$ cat src/rtl/fifo_stream_reader_pkg.sv
// Shared definitions for the FIFO read-side stream master and its neighbours
// (FIFO core, writer-side blocks).
//   FIFO_WIDTH/FIFO_DEPTH/FIFO_PTR : default FIFO geometry
//   SKID_DEPTH                     : entries in the reader's skid buffer
//   occ_e                          : skid buffer occupancy (also the reader FSM state)
//   occ_count()                    : occupancy as an unsigned word count
package fifo_stream_reader_pkg;

  localparam int FIFO_WIDTH = 8;
  localparam int FIFO_DEPTH = 16;
  localparam int FIFO_PTR   = 4;
  localparam int SKID_DEPTH = 2;

  typedef enum logic [1:0] {
    OCC_EMPTY = 2'd0,
    OCC_ONE   = 2'd1,
    OCC_TWO   = 2'd2
  } occ_e;

  function automatic logic [1:0] occ_count(input occ_e occ);
    return occ;
  endfunction

endpackage

$ cat src/rtl/fifo_stream_reader_if.sv
// Bus bundle between the stream reader, the FIFO read port and the downstream sink.
//   fifo_rdempty : FIFO empty flag (combinational from the FIFO pointers)
//   fifo_rden    : FIFO read request
//   fifo_dataout : FIFO read data, valid the cycle after an accepted fifo_rden
//   m_valid      : stream word valid
//   m_data       : stream word
//   m_ready      : downstream accept
// Handshake: a word moves on every clock edge where m_valid & m_ready are both high.
// Once m_valid is raised it stays high and m_data stays constant until that edge;
// m_ready may be driven freely and may depend on m_valid.
// Modports: master = the reader, slave = its environment (FIFO + sink).
interface fifo_stream_reader_if
  import fifo_stream_reader_pkg::*;
#(
  parameter int WIDTH = FIFO_WIDTH
);

  logic             fifo_rdempty;
  logic             fifo_rden;
  logic [WIDTH-1:0] fifo_dataout;
  logic             m_valid;
  logic [WIDTH-1:0] m_data;
  logic             m_ready;

  modport master (
    input  fifo_rdempty, fifo_dataout, m_ready,
    output fifo_rden, m_valid, m_data
  );

  modport slave (
    output fifo_rdempty, fifo_dataout, m_ready,
    input  fifo_rden, m_valid, m_data
  );

endinterface

$ cat src/rtl/fifo_stream_reader_skid.sv
// skid_buf2: two-entry register buffer holding words returned by the FIFO.
// The head entry drives the stream output directly, so m_valid/m_data come
// straight from flops.
//   clk, rst_n : clock, asynchronous active-low reset
//   push_i     : capture din_i at the tail
//   pop_i      : head word accepted downstream
//   flush_i    : empty the buffer on the next edge (overrides push/pop)
//   din_i      : word to capture
//   occ_o      : current occupancy (FSM state)
//   valid_o    : buffer not empty
//   head_o     : oldest buffered word
module skid_buf2
  import fifo_stream_reader_pkg::*;
#(
  parameter int WIDTH = FIFO_WIDTH
) (
  input  logic             clk,
  input  logic             rst_n,
  input  logic             push_i,
  input  logic             pop_i,
  input  logic             flush_i,
  input  logic [WIDTH-1:0] din_i,
  output occ_e             occ_o,
  output logic             valid_o,
  output logic [WIDTH-1:0] head_o
);

  occ_e             occ_q;
  logic [WIDTH-1:0] e0_q;  // head
  logic [WIDTH-1:0] e1_q;  // second word, only meaningful in OCC_TWO

  always_ff @(posedge clk or negedge rst_n) begin
    if (!rst_n) begin
      occ_q <= OCC_EMPTY;
      e0_q  <= '0;
      e1_q  <= '0;
    end else if (flush_i) begin
      occ_q <= OCC_EMPTY;
    end else begin
      case (occ_q)
        OCC_EMPTY: begin
          if (push_i) begin
            e0_q  <= din_i;
            occ_q <= OCC_ONE;
          end
        end
        OCC_ONE: begin
          case ({push_i, pop_i})
            2'b10: begin
              e1_q  <= din_i;
              occ_q <= OCC_TWO;
            end
            2'b01: occ_q <= OCC_EMPTY;
            2'b11: e0_q  <= din_i;  // head leaves, new word becomes head
            default: ;
          endcase
        end
        OCC_TWO: begin
          // A push here is illegal; the push&pop case still keeps order intact.
          if (pop_i) begin
            e0_q <= e1_q;
            if (push_i) e1_q  <= din_i;
            else        occ_q <= OCC_ONE;
          end
        end
        default: occ_q <= OCC_EMPTY;
      endcase
    end
  end

  // The reader's credit logic must never let a word arrive into a full buffer.
  always @(posedge clk) begin
    if (rst_n && !flush_i) begin
      assert (!(push_i && occ_q == OCC_TWO))
        else $error("skid_buf2: push while buffer holds two words");
    end
  end

  assign occ_o   = occ_q;
  assign valid_o = (occ_q != OCC_EMPTY);
  assign head_o  = e0_q;

endmodule

$ cat src/rtl/fifo_stream_reader.sv
// fifo_stream_reader: read-side master for a single-clock DPRAM FIFO. Pops words
// with fifo_rden and presents them as a valid/ready stream at one word per cycle.
// Because fifo_dataout returns one cycle after fifo_rden, reads are issued against
// credits in a two-entry skid buffer so no returning word is ever dropped.
//   clk      : single clock shared with the FIFO
//   reset_   : asynchronous active-low reset
//   flush    : drop buffered and in-flight words, no reads while high
//   bus      : FIFO read port + output stream (master modport)
//   rd_count : words delivered downstream, wraps modulo 2**CNT_W
//   occ_dbg  : skid occupancy (reader FSM state)
module fifo_stream_reader
  import fifo_stream_reader_pkg::*;
#(
  parameter int WIDTH = FIFO_WIDTH,
  parameter int CNT_W = 16
) (
  input  logic                 clk,
  input  logic                 reset_,
  input  logic                 flush,
  fifo_stream_reader_if.master bus,
  output logic [CNT_W-1:0]     rd_count,
  output occ_e                 occ_dbg
);

  occ_e             occ;
  logic             pop;
  logic             push;
  logic             rden;
  logic             inflight_q;  // a word is returning from the FIFO this cycle
  logic [2:0]       used;
  logic [CNT_W-1:0] rd_count_q;

  assign pop  = bus.m_valid & bus.m_ready;
  assign push = inflight_q & ~flush;

  // Slots already spoken for: buffered words plus the one on its way back.
  // A slot freed by this cycle's pop can be reused, so compare against 2 + pop
  // rather than subtracting (pop implies occ >= 1, but this avoids any underflow).
  assign used = {1'b0, occ_count(occ)} + {2'b00, inflight_q};
  assign rden = reset_ & ~flush & ~bus.fifo_rdempty & (used < (3'd2 + {2'b00, pop}));

  assign bus.fifo_rden = rden;

  always_ff @(posedge clk or negedge reset_) begin
    if (!reset_) begin
      inflight_q <= 1'b0;
      rd_count_q <= '0;
    end else begin
      inflight_q <= rden;
      if (pop) rd_count_q <= rd_count_q + 1'b1;
    end
  end

  skid_buf2 #(.WIDTH(WIDTH)) u_skid (
    .clk     (clk),
    .rst_n   (reset_),
    .push_i  (push),
    .pop_i   (pop),
    .flush_i (flush),
    .din_i   (bus.fifo_dataout),
    .occ_o   (occ),
    .valid_o (bus.m_valid),
    .head_o  (bus.m_data)
  );

  assign rd_count = rd_count_q;
  assign occ_dbg  = occ;

endmodule

$ cat src/flat_wrapper.sv
// flat-port wrapper written by rule: the top's interface ports become plain ports
module fifo_stream_reader_flat import fifo_stream_reader_pkg::*;
#(
  parameter int WIDTH = FIFO_WIDTH,
  parameter int CNT_W = 16
)
  (clk, reset_, flush, rd_count, occ_dbg, bus_fifo_rdempty, bus_fifo_dataout, bus_m_ready, bus_fifo_rden, bus_m_valid, bus_m_data);
  fifo_stream_reader_if #(.WIDTH(WIDTH)) bus_i ();
  input  logic clk;
  input  logic reset_;
  input  logic flush;
  output logic [CNT_W-1:0] rd_count;
  output occ_e occ_dbg;
  input wire logic [$bits(bus_i.fifo_rdempty)-1:0] bus_fifo_rdempty;
  input wire logic [$bits(bus_i.fifo_dataout)-1:0] bus_fifo_dataout;
  input wire logic [$bits(bus_i.m_ready)-1:0] bus_m_ready;
  output wire logic [$bits(bus_i.fifo_rden)-1:0] bus_fifo_rden;
  output wire logic [$bits(bus_i.m_valid)-1:0] bus_m_valid;
  output wire logic [$bits(bus_i.m_data)-1:0] bus_m_data;
  assign bus_i.fifo_rdempty = bus_fifo_rdempty;
  assign bus_i.fifo_dataout = bus_fifo_dataout;
  assign bus_i.m_ready = bus_m_ready;
  assign bus_fifo_rden = bus_i.fifo_rden;
  assign bus_m_valid = bus_i.m_valid;
  assign bus_m_data = bus_i.m_data;
  fifo_stream_reader #(.WIDTH(WIDTH), .CNT_W(CNT_W)) u_core (.clk(clk), .reset_(reset_), .flush(flush), .bus(bus_i), .rd_count(rd_count), .occ_dbg(occ_dbg));
endmodule
$ cat config.mk
export PLATFORM = ihp-sg13g2
export DESIGN_NAME = fifo_stream_reader_flat
export DESIGN_NICKNAME = d
export VERILOG_FILES = /design/src/rtl/fifo_stream_reader_pkg.sv /design/src/rtl/fifo_stream_reader_if.sv /design/src/rtl/fifo_stream_reader_skid.sv /design/src/rtl/fifo_stream_reader.sv /design/src/flat_wrapper.sv
export SDC_FILE = /design/constraint.sdc
export NUM_CORES = 1
export LEC_CHECK = 0
export BUFFER_PORTS_ARGS = -buffer_cell sg13g2_buf_1
export CAP_MARGIN = 20
export CORE_UTILIZATION = 53
export DETAILED_ROUTE_END_ITERATION = 10
export PLACE_DENSITY = 0.81
export SLEW_MARGIN = 15
export SYNTH_ARGS = -nofsm -noshare
export SYNTH_HDL_FRONTEND = slang
export SYNTH_SLANG_ARGS = --single-unit
$ cat constraint.sdc
create_clock -name clk -period 1.5 [get_ports clk]
set_clock_uncertainty 0.15 [all_clocks]
set_input_delay 0.225 -clock clk [delete_from_list [all_inputs] [get_ports clk]]
set_output_delay 0.225 -clock clk [all_outputs]
set_load 0.05 [all_outputs]
==> metrics.cfg, run 1 <==
[floorplan]
tapCellCount = 0
initial_core_util = 0.544
ioPinCount = 41
die_y_um = 108
dieArea_mm2 = 0.0117
core_mm2 = 0.00524
row_count = 19
die_w_um = 108

[clock_tree]
cts_resized = 0
cts_buffers = 9
cts-root-buf = buf_4
cts_sinks = 35
h-tree-depth = 3
cts.clk_slew.worst_paths_ns = 0.04
clockBufferDepth = 2
ctsHoldBuffers = 0
postCtsSetupBuffers = 0
clk_latency_ns = 0.21
cts_tree = built

[logic_synthesis]
synth_area_leader_cell = dfrbpq_1
synth_ff_type = dfrbpq_1
postSynthCellCount = 128
yosysWarnings = 1
yosysSeqAreaShare = 0.601
synth_cell_types = 21
avgSynthCellArea_um2 = 22.3
synth.top_cell.area_share = 0.601
ys_top_cells_by_area = dfrbpq_1 (60%), mux2_1 (15%), xnor2_1 (6.1%), nand2_1 (3.6%), xor2_1 (2.0%)
synth_nets = 141
synth_common_cells = dfrbpq_1 (35), mux2_1 (24), nand2_1 (14), xnor2_1 (12), o21ai_1 (6)
syn-cell-area_mm2 = 0.00285
synth_seq_cells = 35
yosysMostFrequentCell = dfrbpq_1

[critical_path]
crit_chain = nand2b_1 -> nand2_1 -> nand3_1 -> a21oi_1 -> buf_8
crit_family = simple AND/OR/NAND/NOR gates
worstPathRequired_ns = 1.12
endpoint_kind = primary output
crit_fanout = 7
cp.arrival_ns = 0.99
slowest_delay_ns = 0.23
slowest_stage = dfrbpq_1
path_buf_inv = 1
start_kind = flop
path_class = flop to primary output

[sta]
layout_worst_path_cycle_share = 0.913
setup_tns_ns = 0
fin_crit_ns = 1.37
max_freq_mhz = 730
final-max-slew-violation-count = 0
setup_viol = 0
hold_violations = 0
tightest_slew_ns = 0.265
fin_ws_ns = 0.131
drv_fanout = 0
relSlewSlack = 0.894
rsz0062_at_grt = false

[drt]
wire_per_inst_um = 23.7
first_pass_iters = 4
drt_wl_total_mm = 4.55
ant_nets = 0
drtIter0Drc = 64
drc = 0
vias = 1099
viasPerCell = 5.72

[place]
dp_worst_setup_slack_ns = 0.130
dp_hpwl_mm = 3.64
gp_congestion = 0.498
portBuffers = 40
post_dp_cell_area_mm2 = 0.00323

[layout]
final_area_mm2 = 0.00339
fin_util = 0.647
nNetsFinal = 202
antenna_cells = 0
area_growth_pct = 18.8
drive_above_1_share = 0.0625

[global_routing]
grt_start_max_net_pins = 9
grtUsagemetal2 = 0.172
grt_busiest_layer = Metal2
antenna_found_initial = 0
grt_remaining_overflow = 0
grt_pass1_wl_mm = 7.55
grt_pass1_vias = 1150
metal3_usage = 0.0737
track_usage = 0.0579
use_metal4 = 0

[power]
power_w = 0.00224
p_leak_nw = 137
irDropWorstVdd_v = 0.00830
power.density_mw_per_mm2 = 661

[worst_hold_path]
min_path_type = input port to flop

[run]
maxCapViolCount = 0

[status]
status = completed

[state kept, by name, indices dropped and copies added (netlist names)]
signal	count
u_core.rd_count	16
u_core.u_skid.e1_q	8
u_core.u_skid.head_o	8
u_core.u_skid.occ_o	2
u_core.inflight_q	1
[worst paths after layout]
kind	start	depth (start not counted)	slack, ns	to
hold reg to reg	u_core.rd_count[15]	1	0.13	u_core.rd_count[15]
setup reg to reg	u_core.rd_count[1]	5	0.21	u_core.rd_count[12]
min in group asynchronous	reset_	2	0.26	u_core.rd_count[6]
setup / recovery	u_core.inflight_q	5	0.13	bus_fifo_rden
hold / removal	flush	2	0.05	u_core.u_skid.occ_o[1]
max in group asynchronous	reset_	3	0.60	u_core.u_skid.e1_q[0]
[per-stage QoR]
step	instances	hold slack [ns]
floorplan	128	0.128
global placement	178	0.119
detailed placement	178	0.122
CTS	192	0.0393
global route	192	0.0333
finish	192	0.0476
[area by class of cell]
| class | instances | area, um^2 |
|---|---|---|
| clock inverter | 5 | 27.2 |
| timing repair buffer | 51 | 386 |
| fill | 242 | 1850 |
| sequential | 35 | 1710 |
| clock buffer | 9 | 131 |
| multi-input combinational | 88 | 1110 |
| inverter | 4 | 21.8 |
[kinds of logic after synthesis]
group / Yosys count / synth area share
AND/OR/NAND/NOR: 38 / 0.119
flip-flops: 35 / 0.601
buffers and inverters: 5 / 0.0102
XOR/XNOR: 16 / 0.0814
AO/OA/AOI/OAI: 10 / 0.0356
multiplexers: 24 / 0.153
[metal layers]
| layer | vias to the layer above | routed length (um) |
|---|---|---|
| Metal4 | 0 | 28 |
| Metal2 | 492 | 2770 |
| Metal3 | 12 | 1760 |
| Metal1 | 595 | - |
| Metal5 | - | 0 |
[report_power, final]
| group | internal, W | switching, W |
|---|---|---|
| Clock | 0.000229 | 0.000206 |
| Sequential | 0.00141 | 0.0000524 |
| Combinational | 0.000100 | 0.000240 |
| Total | 0.00174 | 0.000499 |
[cells in the final DEF (no fill, tap or decap), drive strengths merged, types with 4 or more instances in the layout]
cell,n
nand2b,4
xnor2,12
inv,9
nand3,4
xor2,4
nand2,14
nor2,4
dfrbpq,35
mux2,24
buf,60
o21ai,6
No activity file was read; power rests on OpenSTA's default activity.
==> run 2: changes to the inputs <==
GPL_TIMING_DRIVEN = 0   (was not set)
==> run 2 against run 1 <==
Clock-buffer cell count unchanged; combinational power increased by 1%; worst setup slack got worse by 0.013 ns; routed wire length increased by 9.7%; first-iteration DRC count increased by 14%; sequential cell count unchanged; global-route usage increased by 0.60 points; via count increased by 6.3%.
==> metrics.cfg, run 2 (synthesized netlist as in run 1, its figures left out) <==
[critical_path]
path_class = flop to flop
worstPathRequired_ns = 1.44  ; +0.32 ns
start_kind = flop
endpoint_kind = flop
crit_fanout = 8  ; +1
cp.arrival_ns = 1.33  ; +0.34 ns

[drt]
ant_nets = 0  ; unchanged
drtIter0Drc = 73  ; +14%
wire_per_inst_um = 25.8  ; +8.6%
metal4_length_um = 147  ; +430%
vias = 1168  ; +6.3%
drc = 0  ; unchanged
first_pass_iters = 4  ; unchanged
viasPerCell = 6.02  ; +5.2%
metal2Wirelength_mm = 3.05  ; +10%
metal3_length_mm = 1.80  ; +2.3%
drt_wl_total_mm = 5.00  ; +9.7%

[sta]
tightest_slew_ns = 0.317  ; +0.0518 ns
max_freq_mhz = 724  ; -0.93%
final-max-slew-violation-count = 0  ; unchanged
rsz0062_at_grt = false
drv_fanout = 0  ; unchanged
fin_crit_ns = 1.38  ; +0.0128 ns
fin_ws_ns = 0.118  ; -0.0128 ns
hold_violations = 0  ; unchanged
relSlewSlack = 0.874  ; -0.0207
setup_viol = 0  ; unchanged
layout_worst_path_cycle_share = 0.921  ; +0.00855

[clock_tree]
cts_buffers = 9  ; unchanged
clk_latency_ns = 0.21  ; about the same
cts_sinks = 35  ; unchanged
h-tree-depth = 3  ; unchanged
cts-root-buf = buf_4
ctsHoldBuffers = 0  ; unchanged
cts_tree = built
clockBufferDepth = 2  ; unchanged
cts.clk_slew.worst_paths_ns = 0.04  ; about the same

[layout]
multiInputGateArea_mm2 = 0.00111  ; unchanged
antenna_cells = 0  ; unchanged
nNetsFinal = 204  ; +0.99%
fin_util = 0.650  ; +0.00312
regArea_mm2 = 0.00171  ; unchanged
final_cell_mix = buf_1 (49), dfrbpq_1 (35), mux2_1 (24)
drive_above_1_share = 0.0773  ; +0.0148
fillers = 252  ; +4.1%
final_common_cell = buf_1
largest_reg_flops = 16  ; unchanged
area_growth_pct = 19.4

[place]
gp_congestion = 0.498  ; +0.10%
portBuffers = 40  ; unchanged
dp_hpwl_mm = 3.90  ; +7.2%
dp_worst_setup_slack_ns = -0.121  ; -0.251 ns

[power]
p_leak_nw = 133  ; -3.0%
irDropWorstVdd_v = 0.00410  ; -51%
power.density_mw_per_mm2 = 662  ; about the same

[floorplan]
tapCellCount = 0  ; unchanged
core_mm2 = 0.00524  ; unchanged
row_count = 19  ; unchanged
ioPinCount = 41  ; unchanged
die_y_um = 108  ; unchanged
die_w_um = 108  ; unchanged
dieArea_mm2 = 0.0117  ; unchanged
initial_core_util = 0.544  ; unchanged

[global_routing]
grt_pass1_wl_mm = 8.27  ; +9.4%
track_usage = 0.0638  ; +0.00598
grt_remaining_overflow = 0  ; unchanged
grt_pass1_vias = 1172  ; +1.9%
grt_start_max_net_pins = 9  ; unchanged
antenna_found_initial = 0  ; unchanged

[worst_hold_path]
min_path_type = input port to flop

[status]
status = completed

[run]
maxCapViolCount = 0  ; unchanged

[run 2: final cells by class]
class                      count  share of cell area
timing repair buffer          52               0.116
inverter                       4             0.00639
clock buffer                   9              0.0384
clock inverter                 5             0.00799
sequential                    35               0.503
multi-input combinational     88               0.326
buffer                         1             0.00213
[run 2: layer usage]
| metal | share of wire | track usage | vias to the layer above |
|---|---|---|---|
| Metal1 | - | - | 599 |
| Metal2 | 0.61 | 0.191 | 545 |
| Metal3 | 0.36 | 0.0800 | 24 |
| Metal4 | 0.029 | 0 | 0 |
| Metal5 | 0 | 0 | - |
[run 2: final timing paths]
path,start,endpoint,cells past startpoint,slack (ns)
worst max-delay path,u_core.u_skid.occ_o[1],u_core.rd_count[12],6,0.12
worst min-delay path,bus_fifo_rdempty,u_core.inflight_q,4,0.05
worst max register to register,u_core.u_skid.occ_o[1],u_core.rd_count[12],6,0.12
worst min register to register,u_core.rd_count[15],u_core.rd_count[15],1,0.13
max in group asynchronous,reset_,u_core.rd_count[13],3,0.63
min in group asynchronous,reset_,u_core.rd_count[4],2,0.27
[run 2: power breakdown]
group / internal [W] / switching, W
registers: 0.00141 / 0.0000575
logic: 0.000100 / 0.000245
clock network: 0.000229 / 0.000208
[run 2: stage by stage]
stage	setup TNS (ns)	total power, W	hold slack, ns	instance area (um^2)	std cells
final	0	0.00225	0.0543	3410	194
after global routing	0	0.00234	0.0446	3410	194
after CTS	-0.0356	0.00227	0.0425	3350	189
after detailed placement	-0.235	0.00183	0.125	3190	175
after global placement	-0.353	0.00181	0.119	3140	168
after floorplan	0	0.00172	0.128	2850	128
[run 2: worst max-delay path, stage by stage, from the launching register on]
cell,delay (ns)
dfrbpq_1,0.19
buf_2,0.12
o21ai_1,0.17
nor4_2,0.16
buf_4,0.17
nand4_1,0.18
xnor2_1,0.13
[run 2: timing repair]
action                     in CTS  in global routing
setup buffers                   0                  5
gates resized for setup         2                  4
hold endpoints to repair        0                  0
setup endpoints to repair       2                  6
pin swaps                       0                  2
==> run 3: changes to the inputs <==
ABC_AREA = 1   (was not set)
CORE_UTILIZATION = 57   (was 53)
PLACE_DENSITY = 0.86   (was 0.81)
clock period = 1.8 ns   (was 1.5 ns; I/O delays follow)
==> run 3 against run 2 <==
Sequential share of layout area fell by 0.95 points; final cell count rose by 27%; core utilization rose by 7.3 points; critical path type unchanged; design area rose by 1.9%; critical path depth rose by 3; fmax fell by 18%; sequential cell count did not move; via count rose by 14%.
==> metrics.cfg, run 3 <==
[clock_tree]
ctsHoldBuffers = 0  ; unchanged
clk_latency_ns = 0.22  ; about the same
cts_buffers = 9  ; unchanged
clockBufferDepth = 2  ; unchanged
cts.clk_slew.worst_paths_ns = 0.04  ; about the same
h-tree-depth = 3  ; unchanged
cts_sinks = 35  ; unchanged
cts-root-buf = buf_4
cts_tree = built

[logic_synthesis]
yosysMostFrequentCell = dfrbpq_1
synth_nets = 188  ; +33%
yosysSeqAreaShare = 0.594  ; -0.00680
synth.top_cell.area_share = 0.594  ; -0.00680
synth_area_leader_cell = dfrbpq_1
synth_common_cells = dfrbpq_1 (35), nor2_1 (27), a21oi_1 (25), inv_1 (24), nand2_1 (16)
ys_top_cells_by_area = dfrbpq_1 (59%), a21oi_1 (7.9%), nor2_1 (6.8%), inv_1 (4.5%), o21ai_1 (4.4%)
syn-cell-area_mm2 = 0.00288  ; +1.1%
yosysWarnings = 1  ; unchanged
avgSynthCellArea_um2 = 16.5  ; -26%
synth_seq_cells = 35  ; unchanged
postSynthCellCount = 175  ; +37%
synth_ff_type = dfrbpq_1
synth_cell_types = 19  ; -9.5%

[drt]
drc = 0  ; unchanged
viasPerCell = 5.39  ; -10%
drtIter0Drc = 77  ; +5.5%
first_pass_iters = 4  ; unchanged
ant_nets = 0  ; unchanged
vias = 1327  ; +14%
wire_per_inst_um = 20.6  ; -20%
drt_wl_total_mm = 5.08  ; +1.6%

[global_routing]
grtUsagemetal2 = 0.176  ; -0.0148
grt_pass1_wl_mm = 8.01  ; -3.0%
grt_pass1_vias = 1330  ; +13%
metal3_usage = 0.102  ; +0.0216
grt_busiest_layer = Metal2
grt_start_max_net_pins = 9  ; unchanged
use_metal4 = 0  ; unchanged
grt_remaining_overflow = 0  ; unchanged
track_usage = 0.0671  ; +0.00328
antenna_found_initial = 0  ; unchanged

[critical_path]
start_kind = flop
path_class = flop to flop
cp.arrival_ns = 1.61  ; +0.28 ns
crit_fanout = 8  ; unchanged
endpoint_kind = flop
worstPathRequired_ns = 1.73  ; +0.29 ns
r2r_cells = 9  ; +3

[sta]
rsz0062_at_grt = true
drv_fanout = 0  ; unchanged
final-max-slew-violation-count = 0  ; unchanged
max_freq_mhz = 595  ; -18%
relSlewSlack = 0.907  ; +0.0335
setup_viol = 0  ; unchanged
layout_worst_path_cycle_share = 0.933  ; +0.0117
fin_crit_ns = 1.68  ; +0.297 ns
tightest_slew_ns = 0.233  ; -0.0839 ns
hold_violations = 0  ; unchanged

[power]
power.density_mw_per_mm2 = 765  ; +16%
irDropWorstVdd_v = 0.00865  ; +110%
p_leak_nw = 98.6  ; -26%
power_w = 0.00265  ; +18%

[layout]
instances_no_fill = 246  ; +27%
largest_reg_flops = 16  ; unchanged
final_common_cell = buf_1
nNetsFinal = 256  ; +25%
antenna_cells = 0  ; unchanged
drive_above_1_share = 0.0732  ; -0.00415
area_growth_pct = 20.3
final_cell_mix = buf_1 (58), dfrbpq_1 (35), inv_1 (29)
fin_util = 0.723  ; +0.0730

[place]
portBuffers = 40  ; unchanged
dp_hpwl_mm = 3.91  ; +0.36%
gp_congestion = 0.486  ; -2.5%
placedCellCount = 224  ; +28%

[status]
status = completed

[worst_hold_path]
min_path_type = input port to flop
holdPathStages = 3  ; -1

[floorplan]
initial_core_util = 0.601  ; +0.0566
tapCellCount = 0  ; unchanged
core_mm2 = 0.00480  ; -8.4%
die_w_um = 106  ; -2.0%
row_count = 18  ; -1
ioPinCount = 41  ; unchanged
dieArea_mm2 = 0.0113  ; -4.1%
die_y_um = 106  ; -2.0%

[run]
maxCapViolCount = 0  ; unchanged

[run 3: changes by cell type in the layout (fill, tap and decap cells not counted), sizes merged, moves of 3 or more]
cell	delta
o21ai	+8
a21oi	+23
nor2	+25
nand2b	-3
buf	+8
inv	+21
xnor2	-7
mux2	-24
[run 3: metal layers]
| metal | vias up | routed length [um] |
|---|---|---|
| Metal2 | 565 | 2730 |
| Metal4 | 0 | 126 |
| Metal3 | 22 | 2220 |
| Metal1 | 740 | - |
| Metal5 | - | 0 |
[run 3: report_power, final]
part / switching [W] / total (W) / internal (W)
clock network: 0.000178 / 0.000369 / 0.000191
logic: 0.000597 / 0.000813 / 0.000215
registers: 0.0000937 / 0.00147 / 0.00138
total: 0.000869 / 0.00265 / 0.00179
[run 3: stage by stage]
stage	hold slack [ns]	TNS, ns	instance area (um^2)	setup slack [ns]
floorplan	0.119	0	2880	0.0210
global placement	0.118	-0.345	3180	-0.164
detailed placement	0.124	-0.482	3240	-0.165
CTS	0.0879	0	3410	0.0182
global route	0.0842	-0.0498	3470	-0.0203
finish	0.0949	0	3470	0.121
[run 3: layout make-up]
class	count	area [um^2]
Buffer	4	29.0
Timing Repair Buffer	57	425
Clock inverter	5	27.2
Sequential cell	35	1710
Fill cell	242	1330
Multi-Input combinational cell	111	1010
Inverter	25	138
Clock buffer	9	131
[run 3: timing repair]
| action | CTS | global route |
|---|---|---|
| setup buffers | 2 | 6 |
| endpoints found under the setup margin | 3 | 18 |
| gates resized for setup | 0 | 3 |
| pin swaps | 3 | 5 |
[run 3: logic make-up after synthesis]
group                     count (synthesis)  synth area share
DFF                                      35             0.594
xor gates and xnor gates                  9            0.0453
AOI/OAI and AO/OA                        41             0.130
and+or+nand+nor                          61             0.172
buffers and inverters                    29            0.0579
[run 3: critical path, stage by stage (launching register included)]
cell and delay (ns):
dfrbpq_1 0.23, inv_1 0.10, nor2_1 0.15, buf_2 0.16, nand2_1 0.10, a22oi_1 0.12, nand2_2 0.13, buf_1 0.12
buf_1 0.16, o21ai_1 0.12
[run 3: final timing paths]
path	start	end	slack (ns)
min reg2reg	u_core.rd_count[15]	u_core.rd_count[15]	0.13
max	u_core.u_skid.occ_o[1]	u_core.u_skid.e1_q[7]	0.12
min	bus_fifo_dataout[4]	u_core.u_skid.e1_q[4]	0.09
max reg2reg	u_core.u_skid.occ_o[1]	u_core.u_skid.e1_q[7]	0.12
max in group asynchronous	reset_	u_core.u_skid.head_o[3]	0.86
min in group asynchronous	reset_	u_core.u_skid.occ_o[1]	0.14
